$ cat src/rtl/niosduino_pio_pkg.sv
// Shared constants for the NIOSDuino parallel I/O ports: register map,
// edge-select and interrupt-source encodings, plus the per-bit edge detector.
package niosduino_pio_pkg;

    localparam logic [2:0] PIO_ADDR_DATA    = 3'd0;
    localparam logic [2:0] PIO_ADDR_IRQMASK = 3'd2;
    localparam logic [2:0] PIO_ADDR_EDGECAP = 3'd3;

    localparam int unsigned EDGE_RISING  = 0;
    localparam int unsigned EDGE_FALLING = 1;
    localparam int unsigned EDGE_ANY     = 2;

    localparam int unsigned IRQ_LEVEL = 0;
    localparam int unsigned IRQ_EDGE  = 1;

    function automatic logic [31:0] pio_edge_detect(input logic [31:0] cur,
                                                    input logic [31:0] prev,
                                                    input int unsigned edge_type);
        logic [31:0] hit;
        hit = '0;
        case (edge_type)
            EDGE_RISING:  hit = cur & ~prev;
            EDGE_FALLING: hit = ~cur & prev;
            default:      hit = cur ^ prev;
        endcase
        return hit;
    endfunction

endpackage

$ cat src/rtl/niosduino_pio_sync.sv
// Multi-stage synchroniser bringing an asynchronous input bus into the clk domain.
module niosduino_pio_sync #(
    parameter int unsigned WIDTH  = 32,
    parameter int unsigned STAGES = 2
) (
    input  logic             clk,
    input  logic             reset,
    input  logic [WIDTH-1:0] din,
    output logic [WIDTH-1:0] dout
);

    logic [STAGES-1:0][WIDTH-1:0] chain;

    always_ff @(posedge clk or posedge reset) begin
        if (reset) begin
            chain <= '0;
        end else begin
            chain <= {chain[STAGES-2:0], din};
        end
    end

    assign dout = chain[STAGES-1];

endmodule

$ cat src/rtl/niosduino_core_pio_in.sv
// Avalon-MM parallel input port: synchronised DATA, per-bit edge capture (W1C)
// and a maskable level- or edge-sourced interrupt.
module niosduino_core_pio_in
    import niosduino_pio_pkg::*;
#(
    parameter int unsigned WIDTH       = 32,
    parameter int unsigned SYNC_STAGES = 2,
    parameter int unsigned EDGE_TYPE   = 0,
    parameter int unsigned IRQ_TYPE    = 1
) (
    input  logic             clk,
    input  logic             reset,
    input  logic [2:0]       address,
    input  logic             chipselect,
    input  logic             read_n,
    input  logic             write_n,
    input  logic [31:0]      writedata,
    output logic [31:0]      readdata,
    input  logic [WIDTH-1:0] in_port,
    output logic             irq
);

    logic             wr_stb;
    logic             rd_stb;
    logic [WIDTH-1:0] wdata;
    logic [WIDTH-1:0] sync;
    logic [WIDTH-1:0] sync_d;
    logic [WIDTH-1:0] edge_hit;
    logic [WIDTH-1:0] ecap_clr;
    logic [WIDTH-1:0] edgecap;
    logic [WIDTH-1:0] edgecap_nxt;
    logic [WIDTH-1:0] irqmask;
    logic [31:0]      rd_mux;
    logic [31:0]      sync_ext;
    logic [31:0]      sync_d_ext;
    logic [31:0]      edge_ext;

    assign wr_stb = chipselect && !write_n;
    assign rd_stb = chipselect && !read_n;
    assign wdata  = writedata[WIDTH-1:0];

    niosduino_pio_sync #(
        .WIDTH  (WIDTH),
        .STAGES (SYNC_STAGES)
    ) u_sync (
        .clk   (clk),
        .reset (reset),
        .din   (in_port),
        .dout  (sync)
    );

    always_comb begin
        sync_ext               = '0;
        sync_d_ext             = '0;
        sync_ext[WIDTH-1:0]    = sync;
        sync_d_ext[WIDTH-1:0]  = sync_d;
        edge_ext               = pio_edge_detect(sync_ext, sync_d_ext, EDGE_TYPE);
        edge_hit               = edge_ext[WIDTH-1:0];
    end

    // Set has priority over a same-cycle clear: OR the new edges in last.
    always_comb begin
        ecap_clr    = (wr_stb && address == PIO_ADDR_EDGECAP) ? wdata : '0;
        edgecap_nxt = (edgecap & ~ecap_clr) | edge_hit;
    end

    always_comb begin
        rd_mux = '0;
        case (address)
            PIO_ADDR_DATA:    rd_mux[WIDTH-1:0] = sync;
            PIO_ADDR_IRQMASK: rd_mux[WIDTH-1:0] = irqmask;
            PIO_ADDR_EDGECAP: rd_mux[WIDTH-1:0] = edgecap;
            default:          rd_mux = '0;
        endcase
    end

    always_ff @(posedge clk or posedge reset) begin
        if (reset) begin
            sync_d   <= '0;
            edgecap  <= '0;
            irqmask  <= '0;
            readdata <= '0;
        end else begin
            sync_d  <= sync;
            edgecap <= edgecap_nxt;
            if (wr_stb && address == PIO_ADDR_IRQMASK) begin
                irqmask <= wdata;
            end
            if (rd_stb) begin
                readdata <= rd_mux;
            end
        end
    end

    generate
        if (IRQ_TYPE == IRQ_EDGE) begin : g_irq_edge
            assign irq = |(edgecap & irqmask);
        end else begin : g_irq_level
            assign irq = |(sync & irqmask);
        end
    endgenerate

endmodule

$ cat config.mk
export PLATFORM = asap7
export DESIGN_NAME = niosduino_core_pio_in
export DESIGN_NICKNAME = d
export VERILOG_FILES = /design/src/rtl/niosduino_pio_pkg.sv /design/src/rtl/niosduino_pio_sync.sv /design/src/rtl/niosduino_core_pio_in.sv
export SDC_FILE = /design/constraint.sdc
export NUM_CORES = 1
export LEC_CHECK = 0
export ABC_AREA = 0
export BUFFER_PORTS_ARGS = -buffer_cell BUFx4_ASAP7_75t_R
export CAP_MARGIN = 15
export CORE_MARGIN = 2
export CORE_UTILIZATION = 35
export CORNER = WC
export CTS_CLUSTER_SIZE = 20
export DETAILED_ROUTE_END_ITERATION = 6
export PLACE_DENSITY = 0.53
export SLEW_MARGIN = 0
export SYNTH_ARGS = -nofsm -noshare
export SYNTH_HDL_FRONTEND = slang
export SYNTH_HIERARCHICAL = 1
export SYNTH_MINIMUM_KEEP_SIZE = 0
export SYNTH_SLANG_ARGS = --single-unit
$ cat constraint.sdc
# times in ps, capacitances in fF
create_clock -name clk -period 1040 [get_ports clk]
set_input_delay 208 -clock clk [delete_from_list [all_inputs] [get_ports clk]]
set_output_delay 208 -clock clk [all_outputs]
set_load 10 [all_outputs]
**After elaboration in Yosys (flattened, before gate mapping)**

Cells that the tools add are included.

- Reduce and logical (&&, ||, !) cells: 8
- Muxes and demuxes: 2
- Bitwise logic cells: 6
- Equal/unequal tests: 2

Operators by type and width:

| operator | count |
|---|---|
| $and A32 B32 Y32 | 3 |
| $pmux W32 S3 | 1 |
| $not A32 Y32 | 2 |
| $mux W32 | 1 |
| $or A32 B32 Y32 | 1 |
| $reduce_or A32 Y1 | 1 |
| $eq A3 B2 Y1 const B | 2 |
| $logic_and A1 B1 Y1 | 4 |
| $logic_not A3 Y1 | 1 |
| $logic_not A1 Y1 | 2 |

- Word-level logic and storage cells: 24
- Input bits: 72
- Output and inout port bits: 33
- Register bits: 192

**Depth between registers and ports, before layout**

Gate-level depths: netlist of run 1.

- Depth after elaboration: 7
- Gate-level depth with buffers: 6
- Gate-level depth less buffers: 4

**Hierarchy**

Netlist of run 1, hierarchy kept.

By module, submodules not included:

| module | sequential area each (sq um) | area each (sq um) | cells an instance | instances |
|---|---|---|---|---|
| niosduino_core_pio_in | 48.522 | 83.208 | 477 | 1 |
| niosduino_pio_sync | 24.261 | 31.376 | 162 | 1 |

**Least setup slack after synthesis of run 1**

No wires, ideal clock.

- Path type: register to output
- Start: register edgecap[13]
- End: output port irq
- Slack: 540.3 ps
- Data required time: 832.0 ps
- Arrival time: 291.7 ps
- Stages on the path, launching flop included: 4
- Cell sequence: DFFASRHQNx1 -> OAI22x1 -> OR4x1 -> OR4x1

- Longest elaborated chain between the ends: 2

RTL lines:

| item | line | text |
|---|---|---|
| start, declared | niosduino_core_pio_in.sv:30 | `logic [WIDTH-1:0] edgecap;` |
| start signal, assigned | niosduino_core_pio_in.sv:85 | `edgecap <= edgecap_nxt;` |
| $and A32 B32 Y32 | niosduino_core_pio_in.sv:97 | `assign irq = \|(edgecap & irqmask);` |
| $reduce_or A32 Y1 | niosduino_core_pio_in.sv:97 |  |
| end, declared | niosduino_core_pio_in.sv:20 | `output logic irq` |

No other way between the ends.

**Worst setup path in the final report of run 1**

- Start: register edgecap[1]
- End: output port irq

The elaborated chain is that of the path after synthesis.

==> results.toml, run 1 <==
[yosys]
netlist.area_leader.share_pct = 63.5
synth-seq-cells = 192
synth.top_cells.by_area = "DFFASRHQNx1 (64%), OA21x2 (8.6%), NAND2x1 (5.0%), INVx3 (4.1%), AOI22x1 (4.1%)"
netlist_instances = 639
syn_area_per_cell_sq_um = 0.179
synth_area_sq_um = 115
yosysSeqAreaShare_pct = 63.5
synth.distinct_cells = 21
synth_area_leader_cell = "DFFASRHQNx1"
yosysWarnings = 33

[worst_setup_path]
cp_slowest_cell = "DFFASRHQNx1"
crit_top_cell = "OR4x1"
worstPathMaxFanout = 3
crit_path_max_incr_delay_ps = 109
critPathLaunchType = "flop"
crit_type = "reg2out"
worstPathArrival_ps = 469
crit_chain = "OAI22x1, OR4x1, OR4x1, BUFx4"
crit_required_ps = 832
cp-end-kind = "output port"

[layout]
post-route-util_pct = 43.3
nets = 975
drive_gt1_share_pct = 33.6
area_growth_pct = 21.3
antenna_cells_inserted = 0
n_fill_cell = 1636

[placed_design]
hpwl_mm = 1.58
gp_congestion = 0.527
port_buffers = 104

[cts]
insertion_delay_ps = 127
cts_max_level = 4
cts_root_buffer = "BUFx4"
clockBufferDepth = 2
cts-resized-gates = 0
cts_hold_buf = 0
cts_buffers = 17
clkSlewWorstSetupHoldPaths_ps = 28
clock-sinks = 192
cts_tree = "built"
cts_setup_buffers = 0

[sta]
finalSetupViolations = 0
hold_violations = 0
final.setup_skew_ps = 8.95
finalCritPeriodShare_pct = 65.1
min_period_ps = 677
fin_tns_setup_ps = 0
max_slew_margin_pct = 13.8
worst_pin_slew_ps = 276
max_freq_ghz = 1.48
rsz0062_at_grt = "no"
maxSlewViolCount = 0

[status]
status = "finished clean"

[pwr]
vdd_drop_max_uv = 920
p_leak_nw = 1220
p_sw_mw = 0.121
p_int_mw = 0.262
powerDensity_mw_per_mm2 = 2760
combPwrFrac_pct = 18.7
pwr-share-seq_pct = 46.4
swShare_pct = 31.6
p_clk_share_pct = 34.9

[route]
wl_m2_microns = 939
drtAntennaViolNets = 0
m4_length_microns = 178
dr_wl_m3_mm = 1.06
drt_wl_total_mm = 2.29
firstDrtPassIters = 4
dr.max_layer_used = "M5"
drcViolationCount = 0
drtIter0Drc = 162
wire_per_inst_microns = 2.19
vias = 6509
via_per_inst = 6.21

[global_route]
grt_pass1_wl_mm = 3.55
grt_pass1_vias = 6023
grt-ovfl-total = 0
grt_max_degree = 81
grt_usage_pct = 5.90

[job]
maxCapViolCount = 0

[floorplan]
start_util_pct = 35.7
core_area_sq_um = 321
die_h_microns = 22.1
die-area_sq_um = 488
rows = 66
die_w_microns = 22.1
ioPinCount = 105

[worst_hold_path]
hp-class = "reg2reg"
placed cells by master, fill, tap and decap left out:
cell type,count
INVx8,1
BUFx3,1
OR4x1,5
OAI22x1,16
AOI22x1,32
OR3x1,2
BUFx5,1
TIEHIx1,192
AO21x1,32
BUFx6f,1
AND5x2,1
INVx3,65
OR5x1,1
BUFx4,105
AOI21x1,32
INVx4,3
NAND2x1,65
NOR3x1,1
INVx6,2
CKINVDCx6p67,1
INVx1,38
AND2x2,1
CKINVDCx5p33,2
INVx5,2
DFFASRHQNx1,192
BUFx8,2
BUFx10,17
OA21x2,96
BUFx2,7
worst max-delay path: cells and delay by family, from the launching register on:
family	cells	cell delay, ps
AND/OR/NAND/NOR	2	138
buffers and inverters	1	60
flip-flops	1	109
AO/OA/AOI/OAI	1	32
metal layers:
layer  up-vias  global-route usage [%]
M3         258                    11.0
M5           0                    2.16
M2        3802                    13.6
M6           0                       0
M1        2376                       -
M7           -                       0
M4          73                    2.37
flip-flops by register name, indices dropped and copies added (netlist names):
register,count
u_sync/chain,32
u_sync/dout,32
edgecap,32
readdata,32
sync_d,32
irqmask,32
cells by family after synthesis:
| logic type | synth area share (%) |
|---|---|
| other cells | 0.0763 |
| compound gates | 20.4 |
| simple gates | 6.13 |
| buf+inv | 9.91 |
| flops | 63.5 |
power groups by stage:
stage,Sequential (mW),Clock (mW),Combinational [mW]
4_1_cts,0.178,0.138,0.0726
6_report,0.178,0.134,0.0718
3_3_place_gp,0.182,0,0.0722
2_1_floorplan,0.180,0,0.0551
3_5_place_dp,0.182,0,0.0726
5_1_grt,0.179,0.143,0.0758
per-stage QoR:
stage                     std cells  hold WS (ps)  total power, mW  instance area (sq um)  setup slack (ps)
after CTS                      1048          68.4            0.389                    139               355
after floorplan                 829          74.3            0.235                    123               224
final                          1048          67.0            0.384                    139               363
after global routing           1048          69.9            0.398                    139               344
after detailed placement       1016          74.6            0.254                    133               392
after global placement         1016          74.3            0.254                    133               403
final timing paths:
| path | from | to | slack (ps) | cells after the start |
|---|---|---|---|---|
| max in group asynchronous | reset | edgecap[28] | 711 | 3 |
| worst max register to register | u_sync/dout[10] | readdata[10] | 794 | 4 |
| worst min-delay path | u_sync/chain[13] | u_sync/dout[13] | 67 | 1 |
| worst max-delay path | edgecap[1] | irq | 363 | 4 |
| min in group asynchronous | reset | u_sync/dout[6] | 119 | 2 |
| worst min register to register | u_sync/chain[13] | u_sync/dout[13] | 67 | 1 |
synth_stat cells, drive strengths merged:
cell / count
AND2: 1
AND5: 1
AO21: 32
AOI21: 32
AOI22: 32
BUF: 57
DFFASRHQN: 192
INV: 104
NAND2: 65
NOR3: 1
OA21: 96
OAI22: 16
OR3: 2
OR4: 5
OR5: 1
TIEHI: 2
final cells by class:
class | count | area [sq um] | share of cell area (%)
tie cells | 192 | 8.40 | 6.04
clock inverters | 10 | 1.75 | 1.26
clock buffers | 22 | 4.07 | 2.93
repair buffers | 112 | 11.3 | 8.15
flip-flops and latches | 192 | 72.8 | 52.4
well taps | 132 | 3.85 | 2.77
multi-input cells | 284 | 30.4 | 21.8
inverters | 104 | 6.49 | 4.67
Power figures use the tool's default switching activity.
==> inputs of run 2 (changes only) <==
Settings changed: ABC_AREA 0 to 1, PLACE_DENSITY 0.53 to 0.55.
Clock period 1040 ps to 543 ps, I/O delays scaled along.
==> results.toml, run 2 <==
[status]
status = "finished clean"

[yosys]
netlist_instances = 738
yosysWarnings = 33
yosysSeqAreaShare_pct = 60.2
synth-seq-cells = 192
synth.top_cells.by_area = "DFFASRHQNx1 (60%), AOI21x1 (5.1%), NAND2x1 (5.0%), INVx3 (3.9%), AOI22x1 (3.9%)"
synth_area_sq_um = 121
syn_area_per_cell_sq_um = 0.164
synth_area_leader_cell = "DFFASRHQNx1"
yosysMostFrequentCell = "DFFASRHQNx1"
synth.distinct_cells = 17
synthTopCellsByCount = "DFFASRHQNx1 (192), INVx1 (91), NAND2x1 (69)"
netlist.area_leader.share_pct = 60.2
ys_async_sr_fraction_pct = 100
synth_ff_type = "DFFASRHQNx1"

[global_route]
grt_pass1_vias = 6703
grt_pass1_wl_mm = 3.76
grt_max_degree = 55
grt-ovfl-total = 0
grt_usage_pct = 5.93

[placed_design]
port_buffers = 104
gp_congestion = 0.533
hpwl_mm = 1.72
dp_slack_ps = 83.7

[floorplan]
die_w_microns = 22.6
die-area_sq_um = 510
die_h_microns = 22.6
core_area_sq_um = 340
ioPinCount = 105
rows = 68
start_util_pct = 35.5

[sta]
worst_pin_slew_ps = 206
min_period_ps = 522
hold_violations = 0
finalCritPeriodShare_pct = 96.2
setup_ws_ps = 20.8
rsz0062_at_grt = "no"
max_freq_ghz = 1.92
max_slew_margin_pct = 35.7
finalSetupViolations = 0
maxSlewViolCount = 0
final.setup_skew_ps = 9.26
fin_tns_setup_ps = 0

[pwr]
vdd_drop_max_uv = 1870
p_leak_nw = 1360
powerDensity_mw_per_mm2 = 4950

[route]
dr_wl_m3_mm = 1.13
wire_per_inst_microns = 2.00
m4_length_microns = 206
drtAntennaViolNets = 0
drtIter0Drc = 259
wl_m2_microns = 986
vias = 7372
drt_wl_total_mm = 2.45
via_per_inst = 6.02
drcViolationCount = 0
firstDrtPassIters = 3

[cts]
cts_max_level = 4
cts_root_buffer = "BUFx4"
cts_tree = "built"
clockBufferDepth = 2
clock-sinks = 192
clkSlewWorstSetupHoldPaths_ps = 29
cts_buffers = 17
insertion_delay_ps = 128

[layout]
n_fill_cell = 1722
antenna_cells_inserted = 0
final_cell_mix = "DFFASRHQNx1 (192), TIEHIx1 (192), BUFx4 (104)"
drive_gt1_share_pct = 30.8
nets = 1149
area_growth_pct = 24.9

[worst_hold_path]
hp-class = "in2reg"

[worst_setup_path]
worstPathArrival_ps = 414
critPathLaunchType = "flop"
crit_required_ps = 434
crit_type = "reg2out"
worstPathMaxFanout = 3
cp-end-kind = "output port"

[job]
maxCapViolCount = 0
run 2: cell count changes after synthesis, moves of 3 or more:
cell / before / now
AO21x1: 32 / 0
OR4x1: 5 / 0
NAND2x1: 65 / 69
AOI21x1: 32 / 53
OAI21x1: 0 / 32
BUFx2: 47 / 53
OA21x2: 96 / 43
INVx1: 39 / 91
NOR2x1: 0 / 44
AND3x1: 0 / 35
BUFx12f: 3 / 0
run 2: logic make-up (layout without fill, tap and decap cells):
kind of cell           Yosys count  in the layout  share of synthesized area (%)
other                            2            192                         0.0724
and+or+nand+nor                149            149                           10.8
AOI/OAI and AO/OA              176            176                           17.6
buffers and inverters          219            380                           11.3
DFF                            192            192                           60.2
run 2: area by class of cell:
type	instances	area, sq um	share of cell area (%)
Sequential cell	192	72.8	48.2
Multi-Input combinational cell	325	34.4	22.8
Timing Repair Buffer	192	17.7	11.7
Inverter	157	8.85	5.86
Tie cell	192	8.40	5.56
Clock buffer	23	4.24	2.81
Tap cell	136	3.97	2.63
Clock inverter	8	0.656	0.435
run 2: final timing paths:
kind | from | to | slack (ps) | cells after the start
setup / recovery | irqmask[21] | irq | 21 | 6
hold / removal | in_port[27] | u_sync/chain[27] | 16 | 2
setup reg to reg | edgecap[15] | readdata[15] | 285 | 5
hold reg to reg | u_sync/chain[30] | u_sync/dout[30] | 67 | 1
max in group asynchronous | reset | edgecap[3] | 359 | 3
min in group asynchronous | reset | readdata[28] | 23 | 2
run 2: worst max-delay path: stages (launching register included):
cell,delay (ps)
DFFASRHQNx1,106
OAI22x1,37
NOR2x1,29
NAND2x1,25
NOR2x1,25
NAND2x1,23
BUFx6f,36
run 2: routing by layer:
| layer | track usage (%) | vias to the layer above | share of wire [%] |
|---|---|---|---|
| M7 | 0 | - | 0 |
| M3 | 10.9 | 323 | 46 |
| M6 | 0 | 0 | 0 |
| M1 | - | 2748 | - |
| M5 | 2.12 | 2 | 4.9 |
| M2 | 13.8 | 4225 | 40 |
| M4 | 2.51 | 74 | 8.4 |
run 2: metrics by stage:
step / total power [mW] / cell area (sq um) / std cells / hold slack (ps) / util, %
after detailed placement: 0.501 / 141 / 1124 / 74.7 / 41.4
after CTS: 0.750 / 149 / 1193 / 11.4 / 43.7
after global routing: 0.774 / 151 / 1225 / 6.93 / 44.4
after global placement: 0.500 / 141 / 1124 / 74.3 / 41.4
final: 0.747 / 151 / 1225 / 16.0 / 44.4
after floorplan: 0.463 / 129 / 928 / 74.3 / -
run 2: where the power goes:
part           internal [mW]  switching (mW)  leakage, nW
Sequential             0.313          0.0218          508
Combinational         0.0669          0.0991          753
Clock                  0.130           0.115         95.8
run 2: timing repair:
item,CTS,global route
hold buffers,32,0
endpoints found under the setup margin,1,1
endpoints found under the hold margin,32,0
setup buffers,6,32
pin swaps,0,0
gates resized for setup,0,2
==> inputs of run 3 (changes only) <==
Settings changed: ABC_AREA 1 to 0.
==> results.toml, run 3 (same netlist as run 1, synthesis figures left out) <==
[floorplan]
rows = 66
die-area_sq_um = 488
start_util_pct = 35.7
die_h_microns = 22.1
core_area_sq_um = 321
ioPinCount = 105
die_w_microns = 22.1

[route]
vias = 7038
via_per_inst = 6.16
dr_wl_m3_mm = 1.08
wire_per_inst_microns = 2.09
drtIter0Drc = 220
drt_wl_total_mm = 2.39
wl_m2_mm = 1.01
firstDrtPassIters = 4
m4_length_microns = 179
drtAntennaViolNets = 0
drcViolationCount = 0

[cts]
insertion_delay_ps = 128
clkSlewWorstSetupHoldPaths_ps = 28
cts_max_level = 4
cts_root_buffer = "BUFx4"
clockBufferDepth = 2
clock-sinks = 192
cts_tree = "built"
cts_buffers = 17

[global_route]
grt_pass1_wl_mm = 3.67
grt_max_degree = 64
grt_usage_pct = 6.07
grt-ovfl-total = 0
grt_pass1_vias = 6373

[layout]
nets = 1069
antenna_cells_inserted = 0
area_growth_pct = 27.9
instances_no_fill = 1142
final_cell_mix = "DFFASRHQNx1 (192), TIEHIx1 (192), BUFx4 (104)"
post-route-util_pct = 45.6
drive_gt1_share_pct = 39.8

[placed_design]
gp_congestion = 0.538
hpwl_mm = 1.59
dp_cells = 1020
port_buffers = 104

[worst_setup_path]
crit_top_cell = "OR4x1"
critPathLaunchType = "flop"
crit_required_ps = 434
worstPathArrival_ps = 432
cp_top_family = "simple AND/OR/NAND/NOR gates"
crit_path_max_incr_delay_ps = 102
cp_slowest_cell = "DFFASRHQNx1"
cp-end-kind = "output port"
worstPathMaxFanout = 2
crit_type = "reg2out"
crit_chain = "OAI22x1, OR4x1, OR4x1, BUFx6f"
r2r_slack_ps = 297
critPathBufInv = 1

[pwr]
vdd_drop_max_uv = 1550
powerDensity_mw_per_mm2 = 5160
p_leak_nw = 1370

[sta]
final.setup_skew_ps = 9.18
finalSetupViolations = 0
fin_tns_setup_ps = 0
max_freq_ghz = 1.85
finalCritPeriodShare_pct = 99.6
min_period_ps = 541
worst_pin_slew_ps = 224
maxSlewViolCount = 0
max_slew_margin_pct = 29.9
rsz0062_at_grt = "yes"
hold_violations = 0

[status]
status = "finished clean"

[worst_hold_path]
hp-class = "in2reg"

[job]
maxCapViolCount = 0
==> run 3: cell count changes in the layout (fill, tap and decap cells not counted), sizes merged, moves of 5 or more <==
cell   before  now
AO21        0   32
OA21       43   96
OR4         0    5
BUF       215  227
AND3       35    0
NAND2      70   65
OAI21      32    0
INV       165  112
NOR2       44    0
AOI21      53   32
==> run 3: metal layers <==
metal	vias up	share of wire [%]	global-route usage (%)
M1	2564	-	-
M4	88	7.5	2.05
M3	290	45	11.1
M5	0	5.0	2.31
M2	4096	42	14.5
M6	0	0	0
M7	-	0	0
==> run 3: area by class of cell <==
| class | count | area [sq um] |
|---|---|---|
| sequential | 192 | 72.8 |
| inverter | 104 | 6.50 |
| tie | 192 | 8.40 |
| clock buffer | 21 | 4.13 |
| tap | 132 | 3.85 |
| fill | 1626 | 175 |
| multi-input combinational | 284 | 30.4 |
| timing repair buffer | 206 | 18.7 |
| clock inverter | 11 | 1.76 |
==> run 3: final timing paths <==
kind	from	end	depth (start not counted)
max	irqmask[6]	irq	4
min	in_port[29]	u_sync/chain[29]	2
min reg2reg	u_sync/chain[23]	u_sync/dout[23]	1
min in group asynchronous	reset	edgecap[8]	2
max in group asynchronous	reset	sync_d[19]	3
max reg2reg	irqmask[1]	readdata[1]	3
==> run 3: power breakdown <==
group | internal, mW | leakage, nW | switching [mW] | total, mW
Clock | 0.134 | 104 | 0.127 | 0.261
Sequential | 0.313 | 508 | 0.0225 | 0.336
Combinational | 0.0700 | 760 | 0.0881 | 0.159
==> run 3: through the flow <==
step	setup slack (ps)	power (mW)	instance area, sq um	hold slack [ps]
5_1_grt	-12.2	0.781	147	5.23
6_report	1.94	0.755	147	15.8
4_1_cts	-1.85	0.760	146	11.1
2_1_floorplan	143	0.449	123	74.3
3_3_place_gp	105	0.485	134	74.3
3_5_place_dp	104	0.486	134	74.7
==> run 3: timing repair <==
item / CTS / global route
hold buffers: 32 / 0
setup buffers: 54 / 4
resized for setup: 2 / 0
pin swaps: 2 / 5
hold endpoints to repair: 32 / 0
endpoints found under the setup margin: 1 / 1
